==> config.mk <==
export PLATFORM = asap7
export DESIGN_NAME = cpu_sequencer
export DESIGN_NICKNAME = d
export VERILOG_FILES = /design/src/rtl/cpu_sequencer.sv
export SDC_FILE = /design/constraint.sdc
export NUM_CORES = 1
export LEC_CHECK = 0
export BUFFER_PORTS_ARGS = -buffer_cell BUFx3_ASAP7_75t_R
export CAP_MARGIN = 5
export CORE_MARGIN = 1
export CORE_UTILIZATION = 59
export CORNER = BC
export CTS_CLUSTER_DIAMETER = 40
export CTS_CLUSTER_SIZE = 40
export DETAILED_ROUTE_END_ITERATION = 7
export PLACE_DENSITY = 0.83
export SLEW_MARGIN = 20
export SYNTH_ARGS = -nofsm -noshare
export SYNTH_HDL_FRONTEND = slang
export SYNTH_SLANG_ARGS = --single-unit
==> constraint.sdc <==
# times in ps, capacitances in fF
create_clock -name clk -period 478 [get_ports clk]
set_input_delay 71.7 -clock clk [delete_from_list [all_inputs] [get_ports clk]]
set_output_delay 71.7 -clock clk [all_outputs]
set_load 1 [all_outputs]
==> src/rtl/cpu_sequencer.sv <==
// Multi-cycle control sequencer and instruction pointer for the CPU core.
// Moore stage strobes are registered from the next state, so each one lines up with its state.
module cpu_sequencer #(
    parameter int unsigned PC_WIDTH                   = 16,
    parameter logic [PC_WIDTH-1:0] RESET_VECTOR       = {PC_WIDTH{1'b0}},
    parameter int unsigned PC_STEP                    = 1,
    parameter int unsigned CNT_WIDTH                  = 32
) (
    input  logic                 clk,
    input  logic                 reset,
    input  logic                 fetch_ready,
    input  logic                 mem_ready,
    input  logic                 dec_mem_load,
    input  logic                 dec_mem_store,
    input  logic                 dec_reg_store,
    input  logic                 dec_halt,
    input  logic                 branch_taken,
    input  logic                 branch_absolute,
    input  logic [PC_WIDTH-1:0]  branch_target,
    input  logic                 run,
    output logic [PC_WIDTH-1:0]  pc,
    output logic                 do_fetch,
    output logic                 do_register_load,
    output logic                 do_alu_operation,
    output logic                 do_memory_fetch,
    output logic                 do_memory_store,
    output logic                 do_register_store,
    output logic                 do_next,
    output logic                 halted,
    output logic [CNT_WIDTH-1:0] retired_count
);

    typedef enum logic [2:0] {
        S_FETCH     = 3'd0,
        S_REG_LOAD  = 3'd1,
        S_ALU       = 3'd2,
        S_MEM_FETCH = 3'd3,
        S_MEM_STORE = 3'd4,
        S_REG_STORE = 3'd5,
        S_NEXT      = 3'd6,
        S_HALT      = 3'd7
    } state_t;

    localparam logic [PC_WIDTH-1:0]  PC_STEP_W  = PC_WIDTH'(PC_STEP);
    localparam logic [CNT_WIDTH-1:0] CNT_ONE    = {{(CNT_WIDTH-1){1'b0}}, 1'b1};
    localparam logic [6:0]           STRB_FETCH = 7'b1000000;

    state_t                state_q, state_d;
    logic                  mem_load_q, mem_load_d;
    logic                  mem_store_q, mem_store_d;
    logic                  reg_store_q, reg_store_d;
    logic                  halt_q, halt_d;
    logic                  br_taken_q, br_taken_d;
    logic                  br_abs_q, br_abs_d;
    logic [PC_WIDTH-1:0]   br_target_q, br_target_d;
    logic [PC_WIDTH-1:0]   pc_q, pc_d;
    logic [CNT_WIDTH-1:0]  cnt_q, cnt_d;
    logic [6:0]            strobe_q, strobe_d;
    logic                  halted_q, halted_d;

    // Strobe order: fetch, reg load, alu, mem fetch, mem store, reg store, next.
    function automatic logic [6:0] decode_strobes(input state_t s);
        logic [6:0] v;
        case (s)
            S_FETCH:     v = 7'b1000000;
            S_REG_LOAD:  v = 7'b0100000;
            S_ALU:       v = 7'b0010000;
            S_MEM_FETCH: v = 7'b0001000;
            S_MEM_STORE: v = 7'b0000100;
            S_REG_STORE: v = 7'b0000010;
            S_NEXT:      v = 7'b0000001;
            S_HALT:      v = 7'b0000000;
            default:     v = 7'b0000000;
        endcase
        return v;
    endfunction

    // Next-state, operand latching and retire-time PC/counter update.
    always_comb begin
        state_d     = state_q;
        mem_load_d  = mem_load_q;
        mem_store_d = mem_store_q;
        reg_store_d = reg_store_q;
        halt_d      = halt_q;
        br_taken_d  = br_taken_q;
        br_abs_d    = br_abs_q;
        br_target_d = br_target_q;
        pc_d        = pc_q;
        cnt_d       = cnt_q;
        case (state_q)
            S_FETCH: begin
                if (fetch_ready) begin
                    state_d = S_REG_LOAD;
                end else begin
                    state_d = S_FETCH;
                end
            end
            S_REG_LOAD: begin
                mem_load_d  = dec_mem_load;
                mem_store_d = dec_mem_store;
                reg_store_d = dec_reg_store;
                halt_d      = dec_halt;
                state_d     = S_ALU;
            end
            S_ALU: begin
                br_taken_d  = branch_taken;
                br_abs_d    = branch_absolute;
                br_target_d = branch_target;
                if (mem_load_q) begin
                    state_d = S_MEM_FETCH;
                end else if (mem_store_q) begin
                    state_d = S_MEM_STORE;
                end else if (reg_store_q) begin
                    state_d = S_REG_STORE;
                end else begin
                    state_d = S_NEXT;
                end
            end
            S_MEM_FETCH: begin
                // A latched store after a load makes this a read-modify-write.
                if (!mem_ready) begin
                    state_d = S_MEM_FETCH;
                end else if (mem_store_q) begin
                    state_d = S_MEM_STORE;
                end else if (reg_store_q) begin
                    state_d = S_REG_STORE;
                end else begin
                    state_d = S_NEXT;
                end
            end
            S_MEM_STORE: begin
                if (!mem_ready) begin
                    state_d = S_MEM_STORE;
                end else if (reg_store_q) begin
                    state_d = S_REG_STORE;
                end else begin
                    state_d = S_NEXT;
                end
            end
            S_REG_STORE: begin
                state_d = S_NEXT;
            end
            S_NEXT: begin
                // Relative offsets share the PC width, so a plain add wraps correctly.
                if (br_taken_q && br_abs_q) begin
                    pc_d = br_target_q;
                end else if (br_taken_q) begin
                    pc_d = pc_q + br_target_q;
                end else begin
                    pc_d = pc_q + PC_STEP_W;
                end
                cnt_d = cnt_q + CNT_ONE;
                if (halt_q) begin
                    state_d = S_HALT;
                end else begin
                    state_d = S_FETCH;
                end
            end
            S_HALT: begin
                if (run) begin
                    state_d = S_FETCH;
                end else begin
                    state_d = S_HALT;
                end
            end
            default: begin
                state_d = S_FETCH;
            end
        endcase
        strobe_d = decode_strobes(state_d);
        halted_d = (state_d == S_HALT);
    end

    // State, latches, PC, counter and registered strobes; reset abandons any access.
    always_ff @(posedge clk) begin
        if (reset) begin
            state_q     <= S_FETCH;
            mem_load_q  <= 1'b0;
            mem_store_q <= 1'b0;
            reg_store_q <= 1'b0;
            halt_q      <= 1'b0;
            br_taken_q  <= 1'b0;
            br_abs_q    <= 1'b0;
            br_target_q <= {PC_WIDTH{1'b0}};
            pc_q        <= RESET_VECTOR;
            cnt_q       <= {CNT_WIDTH{1'b0}};
            strobe_q    <= STRB_FETCH;
            halted_q    <= 1'b0;
        end else begin
            state_q     <= state_d;
            mem_load_q  <= mem_load_d;
            mem_store_q <= mem_store_d;
            reg_store_q <= reg_store_d;
            halt_q      <= halt_d;
            br_taken_q  <= br_taken_d;
            br_abs_q    <= br_abs_d;
            br_target_q <= br_target_d;
            pc_q        <= pc_d;
            cnt_q       <= cnt_d;
            strobe_q    <= strobe_d;
            halted_q    <= halted_d;
        end
    end

    assign pc                = pc_q;
    assign retired_count     = cnt_q;
    assign halted            = halted_q;
    assign do_fetch          = strobe_q[6];
    assign do_register_load  = strobe_q[5];
    assign do_alu_operation  = strobe_q[4];
    assign do_memory_fetch   = strobe_q[3];
    assign do_memory_store   = strobe_q[2];
    assign do_register_store = strobe_q[1];
    assign do_next           = strobe_q[0];

endmodule

Word-level counts from Yosys, hierarchy flattened --
Memory sizes are Yosys's and may differ from the RTL's. A register that Yosys moved wholly into a read port is not among the register bits. Index checks and enable logic that the tools add are counted. W data, S select, Z words.
Cells by class: equal/unequal tests 8, reduce and logical (&&, ||, !) cells 2, muxes and demuxes 11, $add $sub $neg 3
Operators by type and width (count):
- $add A32 B1 Y32 const B | 1
- $mux W16 | 2
- $pmux W3 S8 | 1
- $add A16 B1 Y16 const B | 1
- $add A16 B16 Y16 | 1
- $eq A3 B3 Y1 const B | 5
- $mux W3 | 5
- $eq A3 B2 Y1 const B | 2
- $mux W2 | 2
- $eq A3 B1 Y1 const B | 1
- $logic_not A3 Y1 | 1
- $logic_and A1 B1 Y1 | 1
- $mux W1 | 1
Storage, ports and cells: memories kept 1, output and inout port bits 56, bits in read-only memories 56, register bits 74, word-level logic and storage cells 36, bits of input ports 27
Memories:
- (no name shown) | depth 8, width 7, rd ports 1, clocked after Yosys merged registers in 1, write ports 0, line 64 | case (s)

Logic depth before layout (Yosys ltp) --
Gate-level depths: netlist of run 1.
word-level depth 5, mapped depth 14, depth with buffers taken out 11

Worst setup path after synthesis of run 1 --
Ideal clock, no wire load.
path type reg2reg, start point reg br_taken_q, end point reg pc_q[8], in the netlist pc[8], setup time 15.4 ps, arrival 372.0 ps, setup slack 90.5 ps, data required time 462.6 ps, buffers on the path 4, cell stages (with the launch flop) 15, period minus slack after synthesis 387.5 ps, path through DFFHQNx1 BUFx2 BUFx2 BUFx2 BUFx2 OR2x2 FAx1 INVx1 AO21x1 AO221x1 AO32x1 AO21x1 XNOR2x2 OR5x1 AND4x1
On the way: word-level cells in the longest chain between the ends 2, elaborated cells on any way between the ends 3, those cells by class mux (2); reduce/logical (1)
RTL lines:
- from (decl) | line 53 | logic br_taken_q, br_taken_d;
- from (signal assigned) | line 195 | br_taken_q <= br_taken_d;
- $mux W16 or $logic_and A1 B1 Y1 (tied branches) | line 147, 145
- $mux W16 (*) | line 145 | if (br_taken_q && br_abs_q) begin
- to (signal assigned) | line 198 | pc_q <= pc_d;
- to (decl) | line 56 | logic [PC_WIDTH-1:0] pc_q, pc_d;
Every way passes the cells marked *; elsewhere a longest branch is shown, timed or not. A chain may end at the register's enable or synchronous reset.

Worst setup path after layout of run 1 --
start point reg state_q[0], end point reg cnt_q[26], in the netlist retired_count[26]
On the way: word-level cells in the longest chain between the ends 1
RTL lines:
- from (decl) | line 48 | state_t state_q, state_d;
- from (signal assigned) | line 190 | state_q <= state_d;
- $eq A3 B3 Y1 | line 90 | case (state_q)
- to (signal assigned) | line 186 | cnt_q <= {CNT_WIDTH{1'b0}};
- to (signal assigned) | line 199 | cnt_q <= cnt_d;
- to (decl) | line 57 | logic [CNT_WIDTH-1:0] cnt_q, cnt_d;
No other way between the ends.

==> impl_metrics.csv, run 1 <==
group,metric,value,unit
timing,rsz0062_at_grt,"false",
timing,slew-limit-headroom,40.5,%
critical_path,crit_start,"state_q[0]",
critical_path,path_class,"register to register",
layout,seq_area,23.6,um2
floorplanning,ios,83,
global_routing,grt-ovfl-total,0,
timing,finalClockSkew,3.35,ps
global_routing,grt_usage,10.1,%
critical_path,cp-endpoint,"retired_count[26]",
run_status,status,"completed",
layout,layout_commonest_cell,"BUFx3",
clock_network,ctsHoldBuffers,0,
synth,syn-num-nets,671,
critical_path,reg2reg_depth,8,
clock_network,clk_latency,49,ps
detailed_routing,dr_wl_m4,142,um
place,io_buffers,82,
clock_network,cts-root-buf,"BUFx4",
global_routing,grt_pass1_vias,5390,
power,ir_drop,3980,uV
clock_network,cts_setup_buffers,0,
detailed_routing,vias,5684,
timing,tightest_slew,190,ps
place,gp_congestion,0.558,
timing,final.period_utilization,68.3,%
synth,ys_seq_elements,81,
global_routing,grt_max_degree,68,
critical_path,critPathLaunchType,"register",
layout,nets,717,
detailed_routing,wirelength,1470,um
synth,synth_top_area_share,30.5,%
place,placed_area,83.7,um2
floorplanning,initial_core_util,60.0,%
layout,nFillCells,670,
synth,ys_warn_count,1,
detailed_routing,m2_length,551,um
layout,antenna_cells,0,
layout,fin_area,85.4,um2
detailed_routing,m3_length,720,um
layout,mostFrequentLayoutCells,"84 x BUFx3, 80 x DFFHQNx1, 78 x INVx1",
synth,synthFlopType,"DFFHQNx1",
run,maxCapViolCount,0,
critical_path,cp.arrival,368,ps
critical_path,reg2reg_from,"state_q[0]",
synth,syn_avg_cell_area,0.121,um2
place,post-place-ws,150,ps
clock_network,cts_max_level,3,
synth,syn-instance-count,643,
clock_network,numCtsBuffers,9,
detailed_routing,viasPerCell,7.32,
critical_path,r2r_slack,152,ps
clock_network,clockBufferDepth,2,
layout,multi_input_area,46.9,um2
layout,utilization,66.1,%
floorplanning,fp.coreArea,129,um2
timing,fmax,3070,MHz
floorplanning,dieArea,181,um2
detailed_routing,firstDrtPassIters,4,
min_path,hold_path_class,"primary input to register",
detailed_routing,wl_per_cell,1.89,um
critical_path,cp-end-kind,"register",
power,power-per-cell-area,10400,nW/um2
clock_network,cts.sinks,81,
timing,maxSlewViolCount,0,
critical_path,reg2reg_to,"retired_count[26]",
layout,drive_above_1_share,38.8,%
floorplanning,std_cell_rows,42,
timing,finalCriticalPeriod,326,ps
timing,holdWs,37.4,ps
timing,fin_ws,152,ps
power,p_leak,59.5,nW
floorplanning,dieHeight,13.5,um
layout,syn2layout_area_growth,10.2,%
place,hpwl,1050,um
synth,yosysTopAreaCell,"DFFHQNx1",
min_path,hold_start,"reset",
timing,setup-violations-final,0,
synth,syn_area,77.6,um2
clock_network,tritoncts,"done",
timing,setup_tns,0,ps
clock_network,clkTransAtPathRegs,20,ps
detailed_routing,drc,0,
timing,finalHoldViolations,0,
synth,yosysSeqAreaShare,30.5,%
synth,synth_area_leaders,"DFFHQNx1 30%, XNOR2x2 8.3%, OA211x2 5.3%",
synth,synth.distinct_cells,40,
detailed_routing,ant_nets,0,
floorplanning,die_w,13.5,um
critical_path,cp_data_required_time,519,ps
clock_network,cts-resized-gates,0,
detailed_routing,drt_iter0_drc,158,
global_routing,grt_pass1_wl,2420,um
critical_path,crit_path_max_fanout,11,
synth,synthArstFlopShare,0,%
through the flow:
step,total power [mW],cells
CTS,0.887,777
detailed placement,0.725,762
finish,0.886,777
floorplan,0.703,643
global route,0.914,777
global placement,0.719,762
logic make-up (layout without fill, tap and decap cells):
group                    after synthesis  count (layout)  synth area share, %
flip-flops                            81              81                 30.5
XOR/XNOR                              44              44                 9.17
AND/OR/NAND/NOR                      243             243                 29.3
adder cells (fa/ha/maj)                5               5                0.940
buffers and inverters                127             177                 9.10
AO/OA/AOI/OAI                        143             143                 21.0
synth_stat cells (3+ instances only):
library cell  count
DFFHQNx1         81
INVx1            78
BUFx2            48
NAND2x1          44
AND3x1           42
AO21x1           40
XNOR2x2          40
OR3x1            39
OA211x2          35
AND2x2           29
OR2x2            20
OR4x1            20
NOR2x1           19
OA21x2           19
AOI21x1          15
OR5x1            11
OAI21x1          10
OR3x4             6
AOI211x1          5
OA22x2            5
AO221x1           4
MAJx2             4
XNOR2x1           4
NAND3x1           3
flip-flops by register name (all words and copies together) (netlist names):
signal / count
mem_store_q: 1
reg_store_q: 1
strobe_q: 7
halted: 1
br_target_q: 16
pc: 16
mem_load_q: 1
halt_q: 1
retired_count: 32
br_abs_q: 1
br_taken_q: 1
state_q: 3
area by class of cell:
type / count / share of cell area [%]
Clock buffer: 11 / 1.48
Multi-Input combinational cell: 435 / 54.9
Tap cell: 84 / 2.87
Clock inverter: 4 / 0.512
Sequential cell: 81 / 27.7
Inverter: 78 / 3.99
Timing Repair Buffer: 84 / 8.60
worst max-delay path, stage by stage, from the launching register on:
cell,delay (ps)
DFFHQNx1,65
INVx1,28
OR5x2,51
OR5x2,51
OR2x6,24
OR4x2,40
OR4x1,32
XNOR2x1,11
AND2x4,15
worst min-delay path by stage:
stage,endpoint,slack [ps],cells after the start
2_1_floorplan,retired_count[13],46,2
3_3_place_gp,retired_count[7],48,2
3_5_place_dp,retired_count[13],48,2
4_1_cts,pc[0],35,2
5_1_grt,pc[0],35,2
6_report,pc[0],37,2
layer usage:
layer	part of all wire (%)	up-vias	track usage (%)
M1	-	2283	-
M2	38	3014	22.5
M3	49	325	20.7
M4	9.7	62	2.56
M5	3.6	0	3.65
M6	0	0	0
M7	0	-	0
where the power goes:
part	internal, mW	leakage, nW	total (mW)	switching, mW
clock	0.0716	1.36	0.170	0.0986
sequential	0.335	13.3	0.425	0.0902
combinational	0.145	44.8	0.291	0.146
total	0.551	59.5	0.886	0.335
Note: power is estimated with default switching activity, not from simulation.
==> run 2, diff against run 1 <==
ABC_AREA = 1   (was unset)
CORE_UTILIZATION = 53   (was 59)
PLACE_DENSITY = 0.79   (was 0.83)
clock period = 270 ps   (was 478 ps; I/O delays follow)
==> run 2 against run 1 <==
- count of clock-buffer cells in the layout grew 2
- fmax grew 35%
- core utilization shrank 4.5 points
- final cell count grew 5.4%
- worst setup slack lost 120 ps
- register-to-register slack lost 120 ps
- first-iteration DRC count shrank 30%
- non-clock buffer count grew 6
- critical path depth grew 3
- clock skew grew 0.13 ps
- clock power grew 92%
- highest routed layer unchanged
==> impl_metrics.csv, run 2 <==
group,metric,value,unit
synth,yosysSeqAreaShare,30.7,%
critical_path,critPathTopFamily,"simple AND/OR/NAND/NOR gates",
timing,fmax,4140,MHz
synth,syn_avg_cell_area,0.120,um2
synth,synth_common_cells,"102 x INVx1, 81 x DFFHQNx1, 59 x NOR2x1, 57 x NAND2x1, 47 x OA21x2",
layout,largest_reg_flops,32,
timing,final.period_utilization,89.4,%
place,hpwl,1170,um
detailed_routing,ant_nets,0,
clock_network,ctsHoldBuffers,0,
detailed_routing,wl_per_cell,1.79,um
synth,syn-num-nets,672,
critical_path,path_class,"register to register",
place,io_buffers,82,
synth,yosys.cell_count.top_type,"INVx1",
critical_path,max_stage_delay,56,ps
place,placed_area,85.8,um2
power,clkPwrFrac,23.6,%
critical_path,crit_path_max_fanout,26,
timing,finalCriticalPeriod,241,ps
layout,nFillCells,809,
clock_network,cts-root-buf,"BUFx4",
synth,synth_top_area_share,30.7,%
clock_network,numCtsBuffers,9,
synth,synth.distinct_cells,42,
detailed_routing,viasPerCell,6.78,
layout,antenna_cells,0,
floorplanning,dieHeight,14.1,um
critical_path,crit_path_top_delay_cell,"DFFHQNx1",
power,power-per-cell-area,15800,nW/um2
layout,syn2layout_area_growth,13.9,%
timing,setup_tns,0,ps
synth,syn_area,77.1,um2
clock_network,cts_max_level,3,
critical_path,cp.arrival,282,ps
timing,finalClockSkew,3.47,ps
layout,nets,754,
layout,multi_input_area,46.3,um2
layout,layout_commonest_cell,"INVx1",
synth,yosysTopAreaCell,"DFFHQNx1",
clock_network,clkTransAtPathRegs,19,ps
global_routing,grt-ovfl-total,0,
place,gp_congestion,0.559,
global_routing,grt_pass1_wl,2440,um
run_status,status,"completed",
critical_path,critPathLaunchType,"register",
critical_path,cp_data_required_time,311,ps
detailed_routing,firstDrtPassIters,3,
power,p_leak,58.1,nW
layout,drive_above_1_share,34.5,%
min_path,hold_path_class,"primary input to register",
clock_network,clk_latency,48,ps
floorplanning,fp.coreArea,142,um2
critical_path,cp-end-kind,"register",
synth,synth_area_leaders,"DFFHQNx1 31%, NOR2x1 6.7%, AOI21x1 6.7%",
clock_network,clockBufferDepth,2,
power,p_seq_share,46.3,%
global_routing,grt_max_degree,34,
timing,rsz0062_at_grt,"false",
clock_network,cts_setup_buffers,0,
synth,synthArstFlopShare,0,%
power,ir_drop,4560,uV
critical_path,critical_path_buf_inv_count,2,
floorplanning,initial_core_util,54.1,%
timing,tightest_slew,101,ps
synth,ys_seq_elements,81,
layout,utilization,61.6,%
power,p_switching,466,uW
power,pwr-share-comb,30.2,%
layout,fin_area,87.8,um2
critical_path,cp_cell_sequence,"INVx3 -> NOR2x2 -> NAND2x2 -> INVx4 -> AND3x2 -> NAND2x2 -> NOR2x2 -> NAND2x1 -> NOR2x1 -> AOI21x1 -> OA21x2",
clock_network,cts-resized-gates,0,
synth,syn-instance-count,644,
timing,maxSlewViolCount,0,
run,maxCapViolCount,0,
global_routing,grt_pass1_vias,5456,
power,swShare,33.7,%
synth,synthFlopType,"DFFHQNx1",
detailed_routing,drc,0,
detailed_routing,drt_iter0_drc,110,
layout,seq_area,23.6,um2
detailed_routing,vias,5549,
floorplanning,dieArea,198,um2
timing,setup-violations-final,0,
detailed_routing,wirelength,1470,um
place,post-place-ws,27.5,ps
floorplanning,ios,83,
global_routing,grt_usage,9.42,%
floorplanning,die_w,14.1,um
layout,mostFrequentLayoutCells,"102 x INVx1, 89 x BUFx3, 81 x DFFHQNx1",
floorplanning,std_cell_rows,44,
timing,slew-limit-headroom,68.5,%
clock_network,tritoncts,"done",
clock_network,cts.sinks,81,
timing,fin_ws,28.6,ps
synth,ys_warn_count,1,
power,internal-power,918,uW
timing,finalHoldViolations,0,
==> run 2: cell types whose count changed in the layout (fill, tap and decap cells not counted), sizes merged, moves of 14 or more <==
cell,change
OA21,+28
NOR2,+60
OA211,-20
AOI21,+29
OR3,-43
XOR2,+15
INV,+38
OAI21,+14
XNOR2,-41
NAND2,+20
OR2,-19
==> run 2: kinds of logic after synthesis <==
logic type / after synthesis / share of synthesized area, %
AND/OR/NAND/NOR: 228 / 30.8
AO/OA/AOI/OAI: 180 / 25.2
buffers and inverters: 136 / 9.27
flip-flops: 81 / 30.7
XOR/XNOR: 18 / 3.82
adder cells (fa/ha/maj): 1 / 0.265
==> run 2: per-stage QoR <==
stage / cells / hold WS [ps] / power, mW
floorplan: 644 / 37.4 / 1.02
global route: 819 / 6.75 / 1.42
CTS: 819 / 8.83 / 1.39
finish: 819 / 9.91 / 1.38
global placement: 803 / 38.3 / 1.07
detailed placement: 803 / 38.7 / 1.08
==> run 2: power by group through the flow <==
stage | registers [mW] | logic (mW) | clock network [mW]
after floorplan | 0.652 | 0.364 | 0
after global placement | 0.661 | 0.412 | 0
after detailed placement | 0.660 | 0.417 | 0
after CTS | 0.641 | 0.418 | 0.329
after global routing | 0.645 | 0.437 | 0.342
final | 0.640 | 0.417 | 0.326
==> run 2: area by class of cell <==
| cell class | count | area share (%) |
|---|---|---|
| clock buffers | 13 | 1.94 |
| clock inverters | 3 | 0.249 |
| inverters | 117 | 6.18 |
| multi-input cells | 427 | 52.7 |
| flip-flops and latches | 81 | 26.9 |
| well taps | 88 | 2.92 |
| repair buffers | 90 | 9.04 |
==> run 2: worst paths after layout <==
| kind | start | to | slack [ps] | cells after the start |
|---|---|---|---|---|
| worst max-delay path | state_q[0] | retired_count[30] | 29 | 11 |
| worst min-delay path | branch_target[12] | br_target_q[12] | 10 | 2 |
| worst min register to register | retired_count[4] | retired_count[4] | 39 | 1 |
| worst max register to register | state_q[0] | retired_count[30] | 29 | 11 |
==> run 2: metal layers <==
metal	up-vias	part of all wire, %	wire length (um)	global-route usage [%]
M6	0	0	0	0
M5	0	3.4	50	2.62
M3	270	50	730	19.5
M7	-	0	0	0
M4	63	8.9	130	2.89
M2	2974	38	554	20.8
M1	2242	-	-	-
==> run 3, diff against run 2 <==
--- a/config.mk
+++ b/config.mk
@@ -10,3 +10,3 @@
 export CAP_MARGIN = 5
-export CORE_MARGIN = 1
+export CORE_MARGIN = 0.75
 export CORE_UTILIZATION = 53
@@ -16,2 +16,3 @@
 export DETAILED_ROUTE_END_ITERATION = 7
+export HOLD_SLACK_MARGIN = 10.0
 export PLACE_DENSITY = 0.79
==> constraint.sdc (replaced) <==
# times in ps, capacitances in fF
create_clock -name clk -period 270 [get_ports clk]
set_input_delay 27 -clock clk [delete_from_list [all_inputs] [get_ports clk]]
set_output_delay 27 -clock clk [all_outputs]
set_load 1 [all_outputs]
==> run 3 against run 2 <==
- sequential power hardly changed
- hold slack hardly changed
- clock power hardly changed
- core utilization is 1.3 points higher
- die area is 7.0% lower
- via count is 2.8% higher
- non-clock buffer count is 31 higher
- fmax is 1.2% higher
- final cell count is 3.8% higher
- first-iteration DRC count is 18% higher
- count of clock-buffer cells in the layout is 2 lower
- critical endpoint is now pc[12]
- largest power group unchanged
- highest routed layer unchanged
==> impl_metrics.csv, run 3 (same netlist as run 2, synthesis figures left out) <==
group,metric,value,unit
detailed_routing,firstDrtPassIters,2,
layout,drive_above_1_share,37.1,%
critical_path,reg2reg_depth,10,
layout,utilization,62.9,%
timing,finalClockSkew,3.23,ps
clock_network,cts-resized-gates,0,
power,internal-power,915,uW
power,pwr-share-comb,30.9,%
run_status,status,"completed",
layout,multi_input_area,46.3,um2
power,clkPwrFrac,23.2,%
global_routing,grt_max_degree,31,
power,p_switching,480,uW
floorplanning,fp.coreArea,143,um2
detailed_routing,drc,0,
place,io_buffers,82,
floorplanning,dieArea,184,um2
place,gp_congestion,0.552,
detailed_routing,vias,5703,
critical_path,cp-end-kind,"register",
clock_network,cts_max_level,3,
floorplanning,dieHeight,13.6,um
critical_path,crit_path_max_fanout,14,
clock_network,cts_setup_buffers,0,
floorplanning,std_cell_rows,44,
critical_path,critPathLaunchType,"register",
place,dp.cells,804,
floorplanning,die_w,13.6,um
clock_network,ctsHoldBuffers,30,
min_path,hold_start,"reset",
power,ir_drop,4330,uV
layout,largest_reg_flops,32,
global_routing,grt_usage,10.5,%
critical_path,path_class,"register to register",
power,p_leak,59.6,nW
critical_path,cp-endpoint,"pc[12]",
timing,fin_ws,31.4,ps
critical_path,reg2reg_from,"br_taken_q",
detailed_routing,wirelength,1490,um
timing,setup-violations-final,0,
layout,mostFrequentLayoutCells,"102 x INVx1, 90 x BUFx3, 81 x DFFHQNx1",
power,swShare,34.4,%
timing,fmax,4190,MHz
timing,slew-limit-headroom,69.0,%
timing,maxSlewViolCount,0,
detailed_routing,m2_length,552,um
run,maxCapViolCount,0,
clock_network,clk_latency,49,ps
critical_path,r2r_slack,31,ps
timing,rsz0062_at_grt,"false",
detailed_routing,viasPerCell,6.71,
timing,setup_tns,0,ps
critical_path,crit_start,"br_taken_q",
clock_network,clkTransAtPathRegs,20,ps
critical_path,cp.arrival,278,ps
clock_network,cts.sinks,81,
critical_path,cp_data_required_time,310,ps
clock_network,numCtsBuffers,9,
floorplanning,ios,83,
power,p_seq_share,46.0,%
global_routing,grt_pass1_wl,2490,um
timing,tightest_slew,99.1,ps
detailed_routing,ant_nets,0,
clock_network,tritoncts,"done",
layout,layout_commonest_cell,"INVx1",
timing,finalHoldViolations,0,
layout,nets,785,
floorplanning,initial_core_util,53.9,%
timing,finalCriticalPeriod,239,ps
layout,nFillCells,791,
detailed_routing,wl_per_cell,1.75,um
layout,instances_no_fill,850,
timing,holdWs,9.95,ps
min_path,hold_path_class,"primary input to register",
detailed_routing,m3_length,747,um
global_routing,grt_pass1_vias,5551,
timing,final.period_utilization,88.4,%
clock_network,clockBufferDepth,2,
critical_path,reg2reg_to,"pc[12]",
detailed_routing,drt_iter0_drc,130,
clock_network,cts-root-buf,"BUFx4",
layout,syn2layout_area_growth,16.8,%
layout,antenna_cells,0,
global_routing,grt-ovfl-total,0,
place,hpwl,1170,um
detailed_routing,dr_wl_m4,138,um
layout,seq_area,23.6,um2
power,power-per-cell-area,15500,nW/um2
place,post-place-ws,32.3,ps
==> run 3: cell type report <==
| cell class | instances | share of cell area [%] |
|---|---|---|
| clock buffer | 11 | 1.64 |
| clock inverter | 5 | 0.470 |
| inverter | 117 | 6.03 |
| multi-input combinational | 427 | 51.4 |
| sequential | 81 | 26.2 |
| tap | 88 | 2.85 |
| timing repair buffer | 121 | 11.3 |
==> run 3: power by group through the flow <==
stage,sequential (mW),combinational [mW],clock [mW]
2_1_floorplan,0.652,0.364,0
3_3_place_gp,0.660,0.414,0
3_5_place_dp,0.661,0.421,0
4_1_cts,0.641,0.431,0.328
5_1_grt,0.645,0.449,0.340
6_report,0.641,0.431,0.323
==> run 3: stage by stage <==
step,power (mW),area (um2)
after floorplan,1.02,77.1
after global placement,1.07,85.9
after detailed placement,1.08,85.9
after CTS,1.40,90.0
after global routing,1.43,90.0
final,1.39,90.0
==> run 3: how the worst min path moves through the flow <==
| stage | to | slack, ps | cells after the start |
|---|---|---|---|
| global placement | retired_count[4] | 38 | 1 |
| floorplan | state_q[0] | 24 | 1 |
| finish | pc[3] | 10 | 2 |
| detailed placement | retired_count[4] | 39 | 1 |
| CTS | pc[3] | 11 | 2 |
| global route | pc[3] | 10 | 2 |
==> run 3: worst max-delay path, cell delays in order, from the launching register on <==
cell	delay, ps
DFFHQNx1	53
BUFx6f	27
NOR2x2	17
XOR2x2	31
OR2x6	24
OR2x6	19
OAI21x1	14
NOR2x1	11
NOR2x1	9
OAI21x1	8
AOI21x1	10
==> run 3: per-layer routing <==
layer	track usage [%]	part of all wire, %	up-vias
M1	-	-	2302
M2	23.8	37	3010
M3	21.6	50	326
M4	2.48	9.3	65
M5	3.18	3.2	0
M6	0	0	0
M7	0	0	-
